===== src/rtl/chameleon_spi_flash_writer.sv =====
// chameleon_spi_flash_writer: copies a source buffer into SPI NOR flash
// using WREN / optional 4 KiB SE / PP page by page, with RDSR busy polling.
module chameleon_spi_flash_writer #(
   parameter int a_bits     = 14,
   parameter int poll_limit = 2000000,
   parameter int cs_gap     = 4
) (
   input  logic              clk,
   input  logic              reset,
   input  logic              start,
   input  logic              erase_en,
   input  logic [23:0]       flash_addr,
   input  logic [a_bits-1:0] start_addr,
   input  logic [15:0]       amount,
   output logic              busy,
   output logic              error,
   output logic              cs_n,
   output logic              spi_req,
   input  logic              spi_ack,
   output logic [7:0]        spi_d,
   input  logic [7:0]        spi_q,
   output logic              req,
   input  logic              ack,
   output logic [a_bits-1:0] a,
   input  logic [7:0]        q
);
   localparam int pw = $clog2(poll_limit + 1);
   localparam int gw = $clog2(cs_gap + 1);

   typedef enum logic [2:0] {IDLE, GAP, SEND, FETCH, XFER, DONE} state_t;
   typedef enum logic [2:0] {C_WREN_E, C_SE, C_POLL_E, C_WREN, C_PP, C_POLL, C_FIN} cmd_t;

   state_t            state, state_nx;
   cmd_t              cmd, cmd_nx, nxt;
   logic [2:0]        idx, idx_nx;
   logic [23:0]       addr, addr_nx;
   logic [15:0]       cnt, cnt_nx;
   logic              erase, erase_nx;
   logic [pw-1:0]     pcnt, pcnt_nx;
   logic [gw-1:0]     gcnt, gcnt_nx;
   logic              cs_n_nx, spi_req_nx, req_nx, error_nx;
   logic [7:0]        spi_d_nx, hdr;
   logic [a_bits-1:0] a_nx;
   logic              data_phase, poll_rd, last;
   logic              unused_q;

   assign unused_q = &{1'b0, spi_q[7:1]};
   assign busy = state != IDLE;

   always_ff @(posedge clk or posedge reset)
      if (reset) begin
         state   <= IDLE;
         cmd     <= C_WREN;
         idx     <= '0;
         addr    <= '0;
         cnt     <= '0;
         erase   <= 1'b0;
         pcnt    <= '0;
         gcnt    <= '0;
         cs_n    <= 1'b1;
         spi_req <= 1'b0;
         spi_d   <= '0;
         req     <= 1'b0;
         a       <= '0;
         error   <= 1'b0;
      end else begin
         state   <= state_nx;
         cmd     <= cmd_nx;
         idx     <= idx_nx;
         addr    <= addr_nx;
         cnt     <= cnt_nx;
         erase   <= erase_nx;
         pcnt    <= pcnt_nx;
         gcnt    <= gcnt_nx;
         cs_n    <= cs_n_nx;
         spi_req <= spi_req_nx;
         spi_d   <= spi_d_nx;
         req     <= req_nx;
         a       <= a_nx;
         error   <= error_nx;
      end

   always_comb begin
      state_nx   = state;
      cmd_nx     = cmd;
      idx_nx     = idx;
      addr_nx    = addr;
      cnt_nx     = cnt;
      erase_nx   = erase;
      pcnt_nx    = pcnt;
      gcnt_nx    = gcnt;
      cs_n_nx    = cs_n;
      spi_req_nx = spi_req;
      spi_d_nx   = spi_d;
      req_nx     = req;
      a_nx       = a;
      error_nx   = error;
      last       = 1'b0;
      data_phase = cmd == C_PP && idx == 3'd4;
      poll_rd    = (cmd == C_POLL || cmd == C_POLL_E) && idx != 3'd0;
      hdr = (cmd == C_WREN_E || cmd == C_WREN) ? 8'h06 :
            (cmd == C_POLL_E || cmd == C_POLL) ? (idx == 3'd0 ? 8'h05 : 8'h00) :
            idx == 3'd0 ? (cmd == C_SE ? 8'h20 : 8'h02) :
            idx == 3'd1 ? addr[23:16] : idx == 3'd2 ? addr[15:8] : addr[7:0];
      // a finished page poll either ends the job or opens the next page
      nxt = cmd == C_WREN_E ? C_SE : cmd == C_SE ? C_POLL_E : cmd == C_POLL_E ? C_WREN :
            cmd == C_WREN ? C_PP : cmd == C_PP ? C_POLL : cnt == 16'd0 ? C_FIN :
            (erase && addr[11:0] == 12'h000) ? C_WREN_E : C_WREN;
      case (state)
         IDLE:
            if (start && amount != 16'd0) begin
               state_nx = GAP;
               gcnt_nx  = '0;
               addr_nx  = flash_addr;
               a_nx     = start_addr;
               cnt_nx   = amount;
               erase_nx = erase_en;
               error_nx = 1'b0;
               cmd_nx   = (erase_en && flash_addr[11:0] == 12'h000) ? C_WREN_E : C_WREN;
            end
         GAP:
            if (gcnt == gw'(cs_gap - 1)) begin
               state_nx = cmd == C_FIN ? DONE : SEND;
               cs_n_nx  = cmd == C_FIN;
               idx_nx   = '0;
               pcnt_nx  = '0;
            end else
               gcnt_nx = gcnt + gw'(1);
         SEND:
            if (spi_ack == spi_req && ack == req) begin
               if (data_phase) begin
                  req_nx   = ~req;
                  state_nx = FETCH;
               end else begin
                  spi_d_nx   = hdr;
                  spi_req_nx = ~spi_req;
                  state_nx   = XFER;
               end
            end
         FETCH:
            if (ack == req && spi_ack == spi_req) begin
               spi_d_nx   = q;
               spi_req_nx = ~spi_req;
               a_nx       = a + a_bits'(1);
               state_nx   = XFER;
            end
         XFER:
            if (spi_ack == spi_req) begin
               state_nx = SEND;
               idx_nx   = (data_phase || poll_rd) ? idx : idx + 3'd1;
               if (data_phase) begin
                  addr_nx = addr + 24'd1;
                  cnt_nx  = cnt - 16'd1;
                  last    = cnt == 16'd1 || addr[7:0] == 8'hff;
               end else if (poll_rd) begin
                  if (!spi_q[0])
                     last = 1'b1;
                  else if (pcnt == pw'(poll_limit - 1)) begin
                     error_nx = 1'b1;
                     cs_n_nx  = 1'b1;
                     state_nx = IDLE;
                  end else
                     pcnt_nx = pcnt + pw'(1);
               end else
                  last = cmd == C_WREN_E || cmd == C_WREN || (cmd == C_SE && idx == 3'd3);
            end
         DONE: state_nx = IDLE;
         default: state_nx = IDLE;
      endcase
      if (last) begin
         cs_n_nx  = 1'b1;
         gcnt_nx  = '0;
         state_nx = GAP;
         cmd_nx   = nxt;
      end
   end
endmodule


===== config.mk =====
export PLATFORM = asap7
export DESIGN_NAME = chameleon_spi_flash_writer
export DESIGN_NICKNAME = d
export VERILOG_FILES = /design/src/rtl/chameleon_spi_flash_writer.sv
export SDC_FILE = /design/constraint.sdc
export NUM_CORES = 1
export LEC_CHECK = 0
export BUFFER_PORTS_ARGS = -buffer_cell BUFx4_ASAP7_75t_R
export CAP_MARGIN = 10
export CORE_MARGIN = 1.2
export CORE_UTILIZATION = 57
export CORNER = TC
export CTS_CLUSTER_DIAMETER = 5
export DETAILED_ROUTE_END_ITERATION = 12
export PLACE_DENSITY_LB_ADDON = 0.08
export REMOVE_ABC_BUFFERS = 1
export SYNTH_ARGS = -nofsm -noshare
export SYNTH_HDL_FRONTEND = slang
export SYNTH_SLANG_ARGS = --single-unit

===== constraint.sdc =====
# times in ps, capacitances in fF
create_clock -name clk -period 1210 [get_ports clk]
set_clock_uncertainty 15 [all_clocks]
set_input_delay 181.5 -clock clk [delete_from_list [all_inputs] [get_ports clk]]
set_output_delay 181.5 -clock clk [all_outputs]
set_load 10 [all_outputs]

==> results.toml, run 1 <==
[outcome]
outcome = "finished, final reports clean"

[min_path]
min_path_type = "reg2reg"

[worst_setup_path]
arrival_ps = 620
start_kind = "flip-flop"
crit_type = "reg2reg"
worstPathRequired_ps = 1243
cp_slowest_cell = "DFFASRHQNx1"
critPathMaxStageDelay_ps = 96
crit_path_end_kind = "flip-flop"
crit_fanout = 41
cp_cell_sequence = "NAND2x1 > NOR2x1 > BUFx3 > AND2x2 > OA22x2 > OA211x2 > AOI21x1"

[sta]
setup_violations = 0
fin_crit_sh = 0.485
rsz0062_at_grt = "no"
final.setup.tns_ps = 0
fmax_mhz = 1700
setup_ws_ps = 623
relSlewSlack = 0.261
hold_violations = 0
slew_viol_final = 0
worst_pin_slew_ps = 237
finalCriticalPeriod_ps = 587

[synthesis]
post-synth-top-area-cell = "DFFASRHQNx1"
synth_comb_area_leader = "compound AO/OA/AOI/OAI gates"
yosys-top-cells-area = "DFFASRHQNx1 (37%), AO21x1 (6.1%), OA21x2 (4.8%)"
synth_xor_area_frac = 0.00787
ys_ff_latch = 100
syn_avg_cell_area_um2 = 0.134
yosysMostFrequentCell = "DFFASRHQNx1"
syn_area_um2 = 104
synth_common_cells = "DFFASRHQNx1 (100), AO21x1 (72), INVx1 (71)"
synth_fa_ha_area_frac = 0
synth.distinct_cells = 40
netlist_instances = 772
yosys.area_share.simple = 0.214
async_flop_share = 1.00
synth_top_flop_cell = "DFFASRHQNx1"
synth_warnings = 1
yosysTopAreaCellShare = 0.365
synth-compound-area-share = 0.342
seq_area_frac_synth = 0.365

[routing]
ant_nets = 0
drtPass1Iterations = 4
wl_m2_um = 818
drc = 0
dr.first_iter.drc_count = 258
vias_per_cell = 8.02
vias = 8255
route.m3.wl_mm = 1.11
drt_wl_total_mm = 2.27
m4_length_um = 259
wire_per_inst_um = 2.20

[final_layout]
layout-drive-gt1-share = 0.263
areaGrowthSynthToFinish_pct = 13.8
stdcell_count = 1029
n_antenna_cell = 0
nets = 1003

[power]
p_leak_nw = 83.8
peakVddDrop_v = 0.00129
power.density_nw_per_um2 = 4630

[grt]
overflow = 0
grt_max_degree = 60
track_usage = 0.108
grt_pass1_wl_mm = 3.62
grt_pass1_vias = 7450

[cts]
postCtsSetupRepairBufs = 0
cts_resized = 0
cts-root-buf = "BUFx4"
h-tree-depth = 3
clk_pin_slew_ps = 28
cts_buffers = 9
clockBufferDepth = 2
ctsHoldBuffers = 0
cts_tree = "built"
insertion_delay_ps = 67
clock-sinks = 100

[die]
die-area_um2 = 253
core_um2 = 178
num_rows = 49
initial_core_util = 0.583
fp.dieW_um = 15.9
dieHeight_um = 15.9
io_pins = 103

[flow_run]
drv_cap = 0

[place]
dpl.hpwl_mm = 1.64
dp_cells = 1014
numPortBuffers = 95
pre_cts_ws_ps = 627
place_congestion = 0.570
## through the flow
stage / cell area (um^2) / hold slack [ps] / util / total power, mW
floorplan: 104 / 40.2 / - / 0.438
global placement: 117 / 42.5 / 0.656 / 0.493
detailed placement: 117 / 43.1 / 0.656 / 0.498
CTS: 118 / 42.1 / 0.664 / 0.545
global route: 118 / 43.1 / 0.664 / 0.565
finish: 118 / 41.7 / 0.664 / 0.547
## where the power goes
group          internal [mW]  switching, mW
Clock                 0.0174         0.0316
Combinational          0.129          0.172
Sequential             0.140         0.0559
## state kept, by name (all words and copies together) (netlist names)
signal   cells
cs_n         1
a           14
pcnt        21
gcnt         3
error        1
req          1
addr        24
state        3
cnt         16
spi_d        8
erase        1
spi_req      1
idx          3
cmd          3
## critical path: cells and delay by family (launching register included)
| family | cells | cell delay (ps) |
|---|---|---|
| flops | 1 | 96 |
| simple gates | 3 | 184 |
| buf+inv | 1 | 81 |
| compound gates | 3 | 177 |
## area by class of cell
class	instances	area, um^2
clock buffer	13	1.21
clock inverter	2	0.146
fill	982	59.8
inverter	71	3.13
multi-input combinational	546	58.4
sequential	100	37.9
tap	98	2.86
tie	100	4.37
timing repair buffer	99	10.0
## placed cells by master (no fill, tap or decap), drive strengths merged, types with 2 or more instances in the layout
cell type / Yosys / routed
NAND2: 30 / 30
AO22: 18 / 18
OR3: 38 / 38
NAND3: 3 / 3
DFFASRHQN: 100 / 100
OA211: 16 / 16
OR2: 24 / 24
AO32: 12 / 12
AND2: 14 / 14
OA21: 49 / 49
XOR2: 3 / 3
AND3: 42 / 42
OA222: 4 / 4
AOI21: 38 / 38
AND5: 11 / 11
AOI211: 3 / 3
AND4: 16 / 16
OR5: 6 / 6
OA22: 13 / 13
INV: 71 / 73
OA31: 2 / 2
AO21: 72 / 72
AOI22: 19 / 19
TIEHI: 1 / 100
OAI21: 30 / 30
BUF: 54 / 112
XNOR2: 2 / 2
NOR2: 33 / 33
NOR3: 3 / 3
OAI22: 25 / 25
OR4: 17 / 17
## cell families (layout without fill, tap and decap cells)
kind of cell | Yosys count | after routing
AOI/OAI and AO/OA | 304 | 304
xor gates and xnor gates | 5 | 5
buffers and inverters | 125 | 185
DFF | 100 | 100
other | 1 | 100
and+or+nand+nor | 237 | 237
## routing by layer
| layer | share of wire | GRT usage |
|---|---|---|
| M3 | 0.49 | 0.218 |
| M7 | 0 | 0 |
| M6 | 0 | 0 |
| M4 | 0.11 | 0.0224 |
| M5 | 0.033 | 0.0281 |
| M2 | 0.36 | 0.260 |
## worst paths after layout
check	to	slack, ps	cells after the start	startpoint
worst max-delay path	addr[22]	623	7	state[0]
worst min-delay path	spi_d[7]	42	1	spi_d[7]
worst max register to register	addr[22]	623	7	state[0]
worst min register to register	spi_d[7]	42	1	spi_d[7]
max in group asynchronous	cs_n	878	3	reset
min in group asynchronous	cnt[11]	122	2	reset
Note: power is estimated with default switching activity, not from simulation.
==> run 2: changes to the inputs <==
Clock period 1210 ps to 575 ps, I/O delays scaled along.
==> run 2 against run 1 <==
Sequential cell count unchanged; sequential share of layout area decreased by 0.28 points; cell count increased by 0.39%; global-route usage increased by 0.11 points; clock-buffer cell count unchanged; critical path depth decreased by 1; sequential power increased by 110%; critical path type unchanged; critical endpoint is now pcnt[15].
==> results.toml, run 2 (synthesized netlist as in run 1, its figures left out) <==
[outcome]
outcome = "finished, final reports clean"

[min_path]
holdPathStages = 3
whs_endpoint = "addr[12]"
min_path_type = "in2reg"
hp-start = "flash_addr[12]"

[final_layout]
fill_cells = 960
final_cell_mix = "BUFx4 (104), DFFASRHQNx1 (100), TIEHIx1 (100)"
top_regs = "addr (24), pcnt (21), cnt (16)"
final_common_cell = "BUFx4"
regMostFlops = "addr"
multi_input_area_um2 = 58.4
areaGrowthSynthToFinish_pct = 14.8
largest_reg_flops = 24
ff_latch_area_um2 = 37.9
nets = 1006
layout-drive-gt1-share = 0.266
n_antenna_cell = 0

[power]
p_leak_nw = 85.7
power.density_nw_per_um2 = 9920
peakVddDrop_v = 0.00283

[flow_run]
drv_cap = 0

[routing]
drc = 0
ant_nets = 0
wire_per_inst_um = 2.20
dr.first_iter.drc_count = 316
drt_wl_total_mm = 2.28
vias = 8251
drtPass1Iterations = 4
vias_per_cell = 7.99

[place]
dpl.hpwl_mm = 1.66
place_congestion = 0.568
numPortBuffers = 95
pre_cts_ws_ps = 112

[sta]
worst_pin_slew_ps = 256
fmax_mhz = 2250
relSlewSlack = 0.201
finalCriticalPeriod_ps = 444
hold_violations = 0
fin_crit_sh = 0.771
slew_viol_final = 0
setup_violations = 0
rsz0062_at_grt = "no"
final.setup.tns_ps = 0
setup_ws_ps = 131

[worst_setup_path]
critPathMaxStageDelay_ps = 97
cp_slowest_cell = "DFFASRHQNx1"
start_kind = "flip-flop"
rr_worst_depth = 6
cp_cell_sequence = "INVx1 > AND5x1 > OAI21x1 > AO211x2 > OR5x1 > NAND2x1"
worstPathRequired_ps = 609
rr_startpoint = "state[0]"
crit_type = "reg2reg"
rr_endpoint = "pcnt[15]"
crit_path_end_kind = "flip-flop"
crit_fanout = 22
rrSetupSlack_ps = 131
arrival_ps = 478

[grt]
overflow = 0
grt_max_degree = 78
grt_pass1_vias = 7622
grt_pass1_wl_mm = 3.65
track_usage = 0.109

[cts]
cts_resized = 0
ctsHoldBuffers = 0
clock-sinks = 100
cts-root-buf = "BUFx4"
clk_pin_slew_ps = 31
cts_buffers = 9
insertion_delay_ps = 67
clockBufferDepth = 2
postCtsSetupRepairBufs = 0
cts_tree = "built"
h-tree-depth = 3

[die]
io_pins = 103
num_rows = 49
dieHeight_um = 15.9
initial_core_util = 0.583
die-area_um2 = 253
core_um2 = 178
fp.dieW_um = 15.9
==> run 2: worst max path at each step <==
stage,cells after the start,slack (ps),from,to
detailed placement,8,112,amount[0],cnt[11]
CTS,7,121,state[0],pcnt[4]
global route,7,109,state[0],pcnt[4]
finish,6,131,state[0],pcnt[15]
global placement,8,113,amount[0],cnt[11]
floorplan,6,-36,state[0],addr[13]
==> run 2: worst max-delay path: cells and delay by family, from the launching register on <==
family	cells	cell delay, ps
compound gates	2	90
buf+inv	1	69
flops	1	97
simple gates	3	151
==> run 2: area by class of cell <==
class                           instances  share of cell area
Timing Repair Buffer                  102              0.0875
Clock buffer                           13              0.0146
Inverter                               71              0.0263
Tap cell                               98              0.0240
Sequential cell                       100               0.318
Clock inverter                          3             0.00233
Tie cell                              100              0.0367
Multi-Input combinational cell        546               0.490
==> run 2: power by group <==
group | total, mW | internal (mW) | leakage, nW | switching (mW)
sequential | 0.413 | 0.295 | 16.9 | 0.119
clock | 0.132 | 0.0603 | 2.63 | 0.0716
combinational | 0.637 | 0.274 | 66.3 | 0.363
total | 1.18 | 0.629 | 85.7 | 0.553
==> run 2: metal layers <==
layer / vias up / part of all wire / wire length, um / GRT usage
M1: 3051 / - / - / -
M2: 4556 / 0.35 / 807 / 0.251
M3: 578 / 0.50 / 1140 / 0.230
M4: 66 / 0.11 / 253 / 0.0243
M5: 0 / 0.031 / 71 / 0.0266
M6: 0 / 0 / 0 / 0
M7: - / 0 / 0 / 0
==> run 2: per-stage QoR <==
stage	cell area [um^2]	util	std cells	hold WS, ps	power, mW
finish	119	0.670	1033	26.4	1.18
global route	119	0.670	1033	21.3	1.22
CTS	119	0.670	1033	24.6	1.18
detailed placement	117	0.658	1017	43.3	1.05
global placement	117	0.658	1017	42.4	1.04
floorplan	104	-	817	40.2	0.922
==> run 3: changes to the inputs <==
Settings changed: CORE_UTILIZATION 57 to 54.
Clock period 575 ps to 395 ps, I/O delays scaled along.
==> run 3 against run 2 <==
Cell count grew 7.3%; clock-buffer cell count fell by 1; register-to-register slack got worse by 110 ps; clock power rose by 27%; first-iteration DRC count down 43%; critical path type unchanged; combinational power grew 65%; highest routed layer unchanged.
==> results.toml, run 3 (synthesized netlist as in run 1, its figures left out) <==
[final_layout]
areaGrowthSynthToFinish_pct = 20.6
multi_input_area_um2 = 58.4
largest_reg_flops = 24
n_antenna_cell = 0
fill_cells = 989
layout-drive-gt1-share = 0.319
regMostFlops = "addr"
stdcell_count = 1108
final_cell_mix = "BUFx4 (104), DFFASRHQNx1 (100), TIEHIx1 (100)"
ff_latch_area_um2 = 37.9
postLayoutCellArea_um2 = 125
final_common_cell = "BUFx4"
nets = 1080
top_regs = "addr (24), pcnt (21), cnt (16)"

[routing]
drt_wl_total_mm = 2.37
wire_per_inst_um = 2.14
vias_per_cell = 7.78
drtPass1Iterations = 4
ant_nets = 0
drc = 0
dr.first_iter.drc_count = 179
vias = 8618

[sta]
fmax_mhz = 2710
fin_crit_sh = 0.934
relSlewSlack = 0.436
rsz0062_at_grt = "no"
whs_ps = 1.65
setup_violations = 0
final.setup.tns_ps = 0
worst_pin_slew_ps = 180
hold_violations = 0
slew_viol_final = 0
finalCriticalPeriod_ps = 369

[worst_setup_path]
crit_path_end_kind = "flip-flop"
worstPathRequired_ps = 429
critPathMaxStageDelay_ps = 77
start_kind = "flip-flop"
path_common_cell = "AND3x1"
crit_type = "reg2reg"
crit_fanout = 7
arrival_ps = 403
cp_slowest_cell = "DFFASRHQNx1"
cp_cell_sequence = "INVx1 > AND3x1 > AND3x1 > NOR3x1 > OA211x2 > AOI21x1"

[power]
p_total_mw = 1.78
power.density_nw_per_um2 = 14200
peakVddDrop_v = 0.00395
p_leak_nw = 94.8

[place]
place_congestion = 0.564
dpl.hpwl_mm = 1.80
numPortBuffers = 95
dp_cells = 1066
placed_cell_area_um2 = 122

[cts]
cts-root-buf = "BUFx4"
clk_pin_slew_ps = 30
insertion_delay_ps = 68
clock-sinks = 100
cts_resized = 0
h-tree-depth = 3
cts_tree = "built"
clockBufferDepth = 2
cts_buffers = 9

[grt]
grt_pass1_wl_mm = 3.82
overflow = 0
grt_max_degree = 55
track_usage = 0.109
grt_pass1_vias = 7824

[die]
die-area_um2 = 264
num_rows = 50
initial_core_util = 0.558
fp.dieW_um = 16.3
dieHeight_um = 16.3
io_pins = 103
core_um2 = 186

[outcome]
outcome = "finished, final reports clean"

[flow_run]
drv_cap = 0

[min_path]
min_path_type = "in2reg"
## run 3: changes by cell type in the layout (fill, tap and decap cells not counted)
cell | previous run | this run
BUFx2 | 0 | 28
BUFx10 | 4 | 2
BUFx3 | 5 | 48
INVx5 | 2 | 0
INVx4 | 0 | 2
BUFx6f | 2 | 5
BUFx8 | 0 | 1
## run 3: power by group
group / total (mW) / internal (mW) / leakage (nW) / switching (mW)
combinational: 1.05 / 0.458 / 75.9 / 0.596
clock: 0.168 / 0.0663 / 1.97 / 0.101
sequential: 0.555 / 0.429 / 16.9 / 0.126
## run 3: timing repair
item / in CTS / in global routing
hold buffers: 18 / 9
setup buffers: 0 / 0
endpoints found under the hold margin: 18 / 9
setup endpoints to repair: 0 / 0
## run 3: path summary, 6_finish.rpt
kind	endpoint	slack, ps	cells past startpoint	start
max	spi_d[4]	26	6	idx[2]
min	cnt[2]	2	3	amount[2]
max reg2reg	spi_d[4]	26	6	idx[2]
min reg2reg	cnt[11]	42	1	cnt[11]
max in group asynchronous	pcnt[9]	235	3	reset
min in group asynchronous	cnt[9]	11	2	reset
## run 3: per-layer routing
layer,vias up,wire length (um),global-route usage,part of all wire
M7,-,0,0,0
M6,0,0,0,0
M5,0,77,0.0298,0.032
M4,70,213,0.0206,0.090
M3,571,1230,0.229,0.52
M2,4779,855,0.251,0.36
M1,3198,-,-,-
## run 3: critical path, delay by kind of cell (launching register included)
kind            cells  cell delay [ps]
compound gates      2               68
buf+inv             1               40
flops               1               77
simple gates        3              147
## run 3: cell type report
class,count,area share
Inverter,71,0.0250
Sequential cell,100,0.303
Multi-Input combinational cell,546,0.467
Clock buffer,12,0.0109
Timing Repair Buffer,176,0.134
Tie cell,100,0.0349
Clock inverter,3,0.00198
Tap cell,100,0.0233
## run 3: through the flow
stage                      util  worst slack [ps]
after global routing      0.673              16.4
after detailed placement  0.654              22.8
after global placement    0.654              29.0
final                     0.673              26.2
after floorplan               -              -216
after CTS                 0.670              29.6
